[src/rtl/pri_encode8_pkg.sv]
// Shared definitions for the latching 8-line priority encoder.
//   NLINES    number of request lines
//   CODE_W    width of the granted-line code
//   state_e   handshake FSM states
package pri_encode8_pkg;

    localparam int unsigned NLINES = 8;
    localparam int unsigned CODE_W = 3;

    typedef enum logic [1:0] {
        StIdle    = 2'd0,
        StGrant   = 2'd1,
        StRecover = 2'd2
    } state_e;

endpackage

[src/rtl/pri_encode8_prienc8.sv]
// Combinational 8->3 priority encoder; line 0 (vector MSB) has the highest priority.
//   req_i  [0:7]  request vector, req_i[0] = line 0
//   idx_o  [0:2]  index of the lowest-numbered set line (0 when none set)
//   any_o         at least one line is set
module pri_encode8_prienc8
    import pri_encode8_pkg::*;
(
    input  logic [0:NLINES-1] req_i,
    output logic [0:CODE_W-1] idx_o,
    output logic              any_o
);

    always_comb begin
        idx_o = '0;
        any_o = 1'b0;
        // Walk from the lowest priority upward so the lowest index overwrites last.
        for (int i = NLINES - 1; i >= 0; i--) begin
            if (req_i[i]) begin
                idx_o = CODE_W'(i);
                any_o = 1'b1;
            end
        end
    end

endmodule

[src/rtl/pri_encode8.sv]
// Latching 8-line priority encoder with valid/ack handshake.
// Collects requests, presents the highest-priority pending line as a code and holds it until ack.
//   clk      system clock
//   reset    synchronous active-low reset
//   req_in   [0:7] request lines, line 0 highest priority
//   enb      1 = new grants may be issued (requests accumulate regardless)
//   ack      consumer accepts the presented code
//   valid    code is presented
//   code     [0:2] index of the granted line
//   pending  [0:7] registered pending-request vector
module pri_encode8
    import pri_encode8_pkg::*;
#(
    // Bit i (MSB = line 0): 1 = edge-triggered and latched, 0 = level-sensitive.
    parameter logic [0:NLINES-1] EDGEMASK = 8'hFF
) (
    input  logic              clk,
    input  logic              reset,
    input  logic [0:NLINES-1] req_in,
    input  logic              enb,
    input  logic              ack,
    output logic              valid,
    output logic [0:CODE_W-1] code,
    output logic [0:NLINES-1] pending
);

    state_e            state_q;
    logic              valid_q;
    logic [0:CODE_W-1] code_q;
    logic [0:NLINES-1] last_q;
    logic [0:NLINES-1] pending_q;
    logic [0:NLINES-1] pending_d;

    logic [0:CODE_W-1] enc_idx;
    logic              enc_any;
    logic              grant_ack;

    pri_encode8_prienc8 u_prienc8 (
        .req_i (pending_q),
        .idx_o (enc_idx),
        .any_o (enc_any)
    );

    assign grant_ack = (state_q == StGrant) && ack;

    always_comb begin
        pending_d = '0;
        for (int i = 0; i < NLINES; i++) begin
            if (EDGEMASK[i]) begin
                // A fresh edge in the same cycle as the clearing ack wins.
                pending_d[i] = (pending_q[i] && !(grant_ack && (code_q == CODE_W'(i))))
                               || (req_in[i] && !last_q[i]);
            end else begin
                pending_d[i] = req_in[i];
            end
        end
    end

    always_ff @(posedge clk) begin
        if (!reset) begin
            state_q   <= StIdle;
            valid_q   <= 1'b0;
            code_q    <= '0;
            last_q    <= '0;
            pending_q <= '0;
        end else begin
            last_q    <= req_in;
            pending_q <= pending_d;
            unique case (state_q)
                StIdle: begin
                    if (enb && enc_any) begin
                        code_q  <= enc_idx;
                        valid_q <= 1'b1;
                        state_q <= StGrant;
                    end else begin
                        valid_q <= 1'b0;
                    end
                end
                StGrant: begin
                    // Held until ack; later requests and enb=0 never preempt.
                    if (ack) begin
                        valid_q <= 1'b0;
                        state_q <= StRecover;
                    end
                end
                StRecover: begin
                    // Dead cycle lets a level requester drop its line.
                    state_q <= StIdle;
                end
                default: begin
                    valid_q <= 1'b0;
                    state_q <= StIdle;
                end
            endcase
        end
    end

    assign valid   = valid_q;
    assign code    = code_q;
    assign pending = pending_q;

endmodule
[config.mk]
export PLATFORM = asap7
export DESIGN_NAME = pri_encode8
export DESIGN_NICKNAME = d
export VERILOG_FILES = /design/src/rtl/pri_encode8_pkg.sv /design/src/rtl/pri_encode8_prienc8.sv /design/src/rtl/pri_encode8.sv
export SDC_FILE = /design/constraint.sdc
export NUM_CORES = 1
export LEC_CHECK = 0
export ABC_AREA = 1
export BUFFER_PORTS_ARGS = -buffer_cell BUFx2_ASAP7_75t_R
export CAP_MARGIN = 15
export CORE_ASPECT_RATIO = 0.6
export CORE_MARGIN = 0.75
export CORE_UTILIZATION = 50
export CORNER = WC
export CTS_CLUSTER_SIZE = 12
export DETAILED_ROUTE_END_ITERATION = 8
export PLACE_DENSITY = 0.77
export SYNTH_ARGS = -nofsm -noshare
export SYNTH_HDL_FRONTEND = slang
export SYNTH_HIERARCHICAL = 1
export SYNTH_MINIMUM_KEEP_SIZE = 0
export SYNTH_SLANG_ARGS = --single-unit
[constraint.sdc]
# times in ps, capacitances in fF
create_clock -name clk -period 340 [get_ports clk]
set_clock_uncertainty 15 [all_clocks]
set_input_delay 17 -clock clk [delete_from_list [all_inputs] [get_ports clk]]
set_output_delay 17 -clock clk [all_outputs]
set_load 1 [all_outputs]
==> results of run 1 <==
==> registers in the layout, summed over array words and instances, names as in the netlist <==
| signal | flops |
|---|---|
| pending | 8 |
| valid | 1 |
| state_q | 2 |
| code | 3 |
| last_q | 8 |
==> path summary, 6_finish.rpt <==
check / slack (ps) / end / cells past startpoint / start
min: 0.4 / code[0] / 6 / enb
min reg2reg: 71 / pending[6] / 2 / last_q[6]
max reg2reg: -14 / code[2] / 9 / pending[5]
max: -14 / code[2] / 9 / pending[5]
==> area by class of cell <==
type | count | area share (%)
Clock buffer | 4 | 1.43
Inverter | 25 | 6.02
Multi-Input combinational cell | 83 | 38.0
Sequential cell | 22 | 27.3
Tap cell | 32 | 3.97
Timing Repair Buffer | 74 | 23.3
==> what timing repair did <==
action,in CTS,in global routing
endpoints found under the setup margin,4,5
setup buffers,5,6
gates resized for setup,2,3
cloned,0,0
endpoints found under the hold margin,18,0
hold buffers,26,0
pin swaps,7,7
==> where the power goes <==
part | leakage (nW) | total (mW) | internal [mW] | switching (mW)
clock | 4.71 | 0.0302 | 0.0113 | 0.0189
sequential | 62.5 | 0.0681 | 0.0647 | 0.00338
combinational | 205 | 0.0476 | 0.0230 | 0.0244
total | 272 | 0.146 | 0.0990 | 0.0467
==> metrics by stage <==
stage	TNS (ps)	power, mW
2_1_floorplan	-42.1	0.0982
3_3_place_gp	-19.2	0.108
3_5_place_dp	-33.0	0.109
4_1_cts	-39.2	0.142
5_1_grt	-126	0.151
6_report	-47.2	0.146
==> critical path, stage by stage, from the launching register on <==
cell,delay (ps)
DFFHQNx1,99
INVx2,20
INVx2,14
AND4x2,59
NAND2x2,18
NAND2x2,21
NOR2x2,27
INVx4,27
NAND2x2,16
AOI21x1,18
==> routing by layer <==
layer / GRT usage, % / up-vias
M2: 18.1 / 682
M5: 2.39 / 0
M4: 3.14 / 20
M6: 0 / 0
M3: 15.5 / 59
M7: 0 / -
M1: - / 545
==> cell families after synthesis <==
family                 after synthesis  share of synthesized area (%)
flip-flops                          22                           38.1
AO/OA/AOI/OAI                       20                           13.6
buffers and inverters               28                           10.6
AND/OR/NAND/NOR                     63                           37.7
==> cell usage in the layout, fill, tap and decap left out, types with 2 or more instances in the layout <==
master	Yosys	final
DFFHQNx1	22	22
BUFx2	0	76
NOR2x2	2	3
INVx4	2	2
INVx2	8	16
AND2x4	3	3
AOI21x1	8	8
INVx1	15	7
NOR2x1	13	12
OAI21x1	10	10
NAND2x1	33	29
AND2x2	6	6
NAND2x2	1	5
NOR3x1	2	2
==> metrics.md, run 1 <==
| Metric | Value |
|---|---|
| Status | complete, but fails checks |
| Violated checks | setup timing |
| Layout cell share with drive strength beyond 1 | 56.3% |
| I/O Pins | 24 |
| Worst EP required | 376 ps |
| Peak supply drop | 1720 µV |
| Count leader, synth | NAND2x1 |
| Final core occ | 73.0% |
| Root Buffer | BUFx2 |
| Synth area leaders | DFFHQNx1, NAND2x1, OAI21x1 |
| Register area share after synthesis | 38.1% |
| Core box area | 32.2 µm² |
| FF+latch count, synth | 22 |
| Routed M4 length | 25 µm |
| CP Launch Type | flop |
| Worst-margin pin slew | 113 ps |
| N_diodes | 0 |
| CTS tree | built |
| Post-synthesis instance total | 133 |
| Cts bufs inserted | 3 |
| Endpoints failing setup | 5 |
| Worst-path clk slew | 61 ps |
| P_leak | 272 nW |
| Layout Cells excl Fill | 240 |
| Critical Path Fanout Max | 5 |
| Die Span X | 9.00 µm |
| Vias | 1306 |
| Clk buf depth | 2 |
| Number of synthesis warnings | 33 |
| Syn nets | 145 |
| CP endpoint kind | flop |
| Mapped cell area | 16.9 µm² |
| Global-route wire length before repair | 524 µm |
| Synthesized area per cell | 0.127 µm² |
| HP Class | in2reg |
| Placer Congestion | 0.526 |
| Clock insertion delay at the later pin of the skew report | 73 ps |
| Design area | 23.5 µm² |
| Yosys top cell by area | DFFHQNx1 |
| Top cells by count, synth | NAND2x1, DFFHQNx1, INVx1, NOR2x1, OAI21x1 |
| Footprint of the multi-input gates | 8.94 µm² |
| Drt pass-1 iters | 4 |
| Placed instance area | 20.1 µm² |
| Hold slack | 0.388 ps |
| I/O Buffers | 23 |
| Fmax | 2820 MHz |
| Final Cycle Share | 104% |
| Tot GR Track Use | 8.02% |
| Final Max Slew Viols | 0 |
| Routed WL per cell | 1.39 µm |
| Hold Fails Final Rpt | 0 |
| Ys flop type | DFFHQNx1 |
| Max-cap violations | 0 |
| DRT antenna net count | 0 |
| Number of global-route vias before repair | 1267 |
| Pwr Density | 6210 nW/µm² |
| Max layer used | M5 |
| Routed WL | 334 µm |
| Synth async-reset ratio | 0% |
| Netlist cell types | 21 |
| DP Worst Slack | -10.8 ps |
| Routed wl M3 | 161 µm |
| Register area | 6.42 µm² |
| Largest net degree at the start of global routing | 15 |
| Initial core utilization | 52.4% |
| Row count | 16 |
| DP Cell Count | 199 |
| First DRT Iteration DRCs | 7 |
| Grt total ovfl | 0 |
| Yosys top cell area share | 38.1% |
| Critical Path AT | 391 ps |
| RSZ-0062 raised after global routing | yes |
| H-tree levels | 1 |
| Clock Sinks | 22 |
| Slew HR | 64.7% |
| M2 WL | 134 µm |
| Worst setup path category | reg2reg |
| Post-layout min period | 354 ps |
| Routed vias/inst | 5.44 |
| Final-stage net count | 221 |
| Fill cell count | 175 |
| Die Y | 6.00 µm |
| DRC | 0 |
| Area delta synth->final | 39.5% |
| Setup ws final | -14.5 ps |
| Post-DP HPWL | 225 µm |
| Die Footprint | 53.9 µm² |
Note: power is estimated with default switching activity, not from simulation.
==> run 2, diff against run 1 <==
CORE_ASPECT_RATIO = 0.7   (was 0.6)
SETUP_SLACK_MARGIN = 5.0   (was not set)
SKIP_CTS_REPAIR_TIMING = 1   (was not set)
==> run 2 against run 1 <==
The flow still finishes with violations (setup timing). Critical path depth stayed put. Combinational power is 3% lower. Sequential share of layout area is 0.34 points higher. Flip-flop and latch count stayed put. Critical path type unchanged.
==> metrics.md, run 2 (synthesis gave the netlist of run 1 again) <==
| Metric | Value |
|---|---|
| Status | complete, but fails checks |
| Violated checks | setup timing |
| Global-route wire length before repair | 464 µm |
| I/O Buffers | 23 |
| Clk buf depth | 2 |
| N_diodes | 0 |
| Final-stage net count | 220 |
| Worst-margin pin slew | 115 ps |
| Max-cap violations | 0 |
| Routed WL | 311 µm |
| DP Cell Count | 202 |
| Clock insertion delay at the later pin of the skew report | 72 ps |
| I/O Pins | 24 |
| Fill cell count | 180 |
| CP Launch Type | flop |
| Die Y | 6.36 µm |
| Final Cycle Share | 104% |
| Cts bufs inserted | 3 |
| Post-layout min period | 352 ps |
| Slew HR | 64.1% |
| CP endpoint kind | flop |
| Endpoints failing setup | 5 |
| Routed WL per cell | 1.30 µm |
| Critical Path Fanout Max | 5 |
| Setup ws final | -12.2 ps |
| Die Footprint | 53.6 µm² |
| Number of global-route vias before repair | 1121 |
| Core box area | 31.7 µm² |
| Area delta synth->final | 37.7% |
| Worst-path clk slew | 58 ps |
| Peak supply drop | 1870 µV |
| HP Class | in2reg |
| Layout Cells excl Fill | 240 |
| Die Span X | 8.44 µm |
| Critical Path AT | 385 ps |
| Row count | 17 |
| Hold Fails Final Rpt | 0 |
| Worst EP required | 373 ps |
| Drt pass-1 iters | 2 |
| DRT antenna net count | 0 |
| Design area | 23.2 µm² |
| CTS tree | built |
| Hold slack | 4.50 ps |
| Clock Sinks | 22 |
| P_leak | 268 nW |
| Vias | 1247 |
| Layout cell share with drive strength beyond 1 | 54.4% |
| Post-DP HPWL | 224 µm |
| Worst setup path category | reg2reg |
| H-tree levels | 1 |
| DRC | 0 |
| RSZ-0062 raised after global routing | yes |
| Tot GR Track Use | 6.91% |
| Commonest non-fill, non-tap cell in the layout | BUFx2 |
| Commonest non-fill, non-tap cells in the layout | BUFx2, NAND2x1, DFFHQNx1, INVx2, NOR2x1 |
| Fin Setup TNS | -39.1 ps |
| Fmax | 2840 MHz |
| Final core occ | 73.2% |
| Placer Congestion | 0.533 |
| First DRT Iteration DRCs | 9 |
| Largest net degree at the start of global routing | 15 |
| DP Worst Slack | -8.17 ps |
| Pwr Density | 5980 nW/µm² |
| Placed instance area | 20.3 µm² |
| Final Total Pwr | 139 µW |
| Initial core utilization | 53.1% |
| Final Max Slew Viols | 0 |
| Routed vias/inst | 5.20 |
| Grt total ovfl | 0 |
| Root Buffer | BUFx2 |
[run 2: changes by cell type in the layout (fill, tap and decap cells not counted), sizes merged]
| cell | before | now |
|---|---|---|
| BUF | 78 | 76 |
[run 2: area by class of cell]
type | count | area (µm²) | area share, %
Sequential cell | 22 | 6.42 | 27.6
Tap cell | 34 | 0.991 | 4.27
Clock buffer | 3 | 0.219 | 0.942
Multi-Input combinational cell | 83 | 8.76 | 37.8
Timing Repair Buffer | 73 | 5.41 | 23.3
Inverter | 25 | 1.41 | 6.09
[run 2: worst paths after layout]
check,from,end,slack (ps),cells past startpoint
worst max-delay path,pending[3],code[2],-12,9
worst min-delay path,enb,code[1],5,6
worst max register to register,pending[3],code[2],-12,9
worst min register to register,last_q[3],pending[3],70,2
[run 2: report_power, final]
| part | total (mW) | internal, mW | switching, mW |
|---|---|---|---|
| Sequential | 0.0681 | 0.0647 | 0.00338 |
| Combinational | 0.0461 | 0.0226 | 0.0233 |
| Clock | 0.0246 | 0.00717 | 0.0174 |
[run 2: layer usage]
metal	routed length, µm	up-vias	part of all wire [%]	track usage, %
M1	-	542	-	-
M2	117	630	38	16.5
M3	154	59	50	12.6
M4	29	16	9.3	2.89
M5	9	0	2.9	2.04
M6	0	0	0	0
M7	0	-	0	0
[run 2: worst max-delay path, cell delays in order, from the launching register on]
cell and delay (ps):
DFFHQNx1 91, INVx2 23, NOR2x2 22, AND3x4 41, NAND2x2 19, NAND2x2 17, NOR2x2 29, BUFx3 35
NAND2x1 15, AOI21x1 19
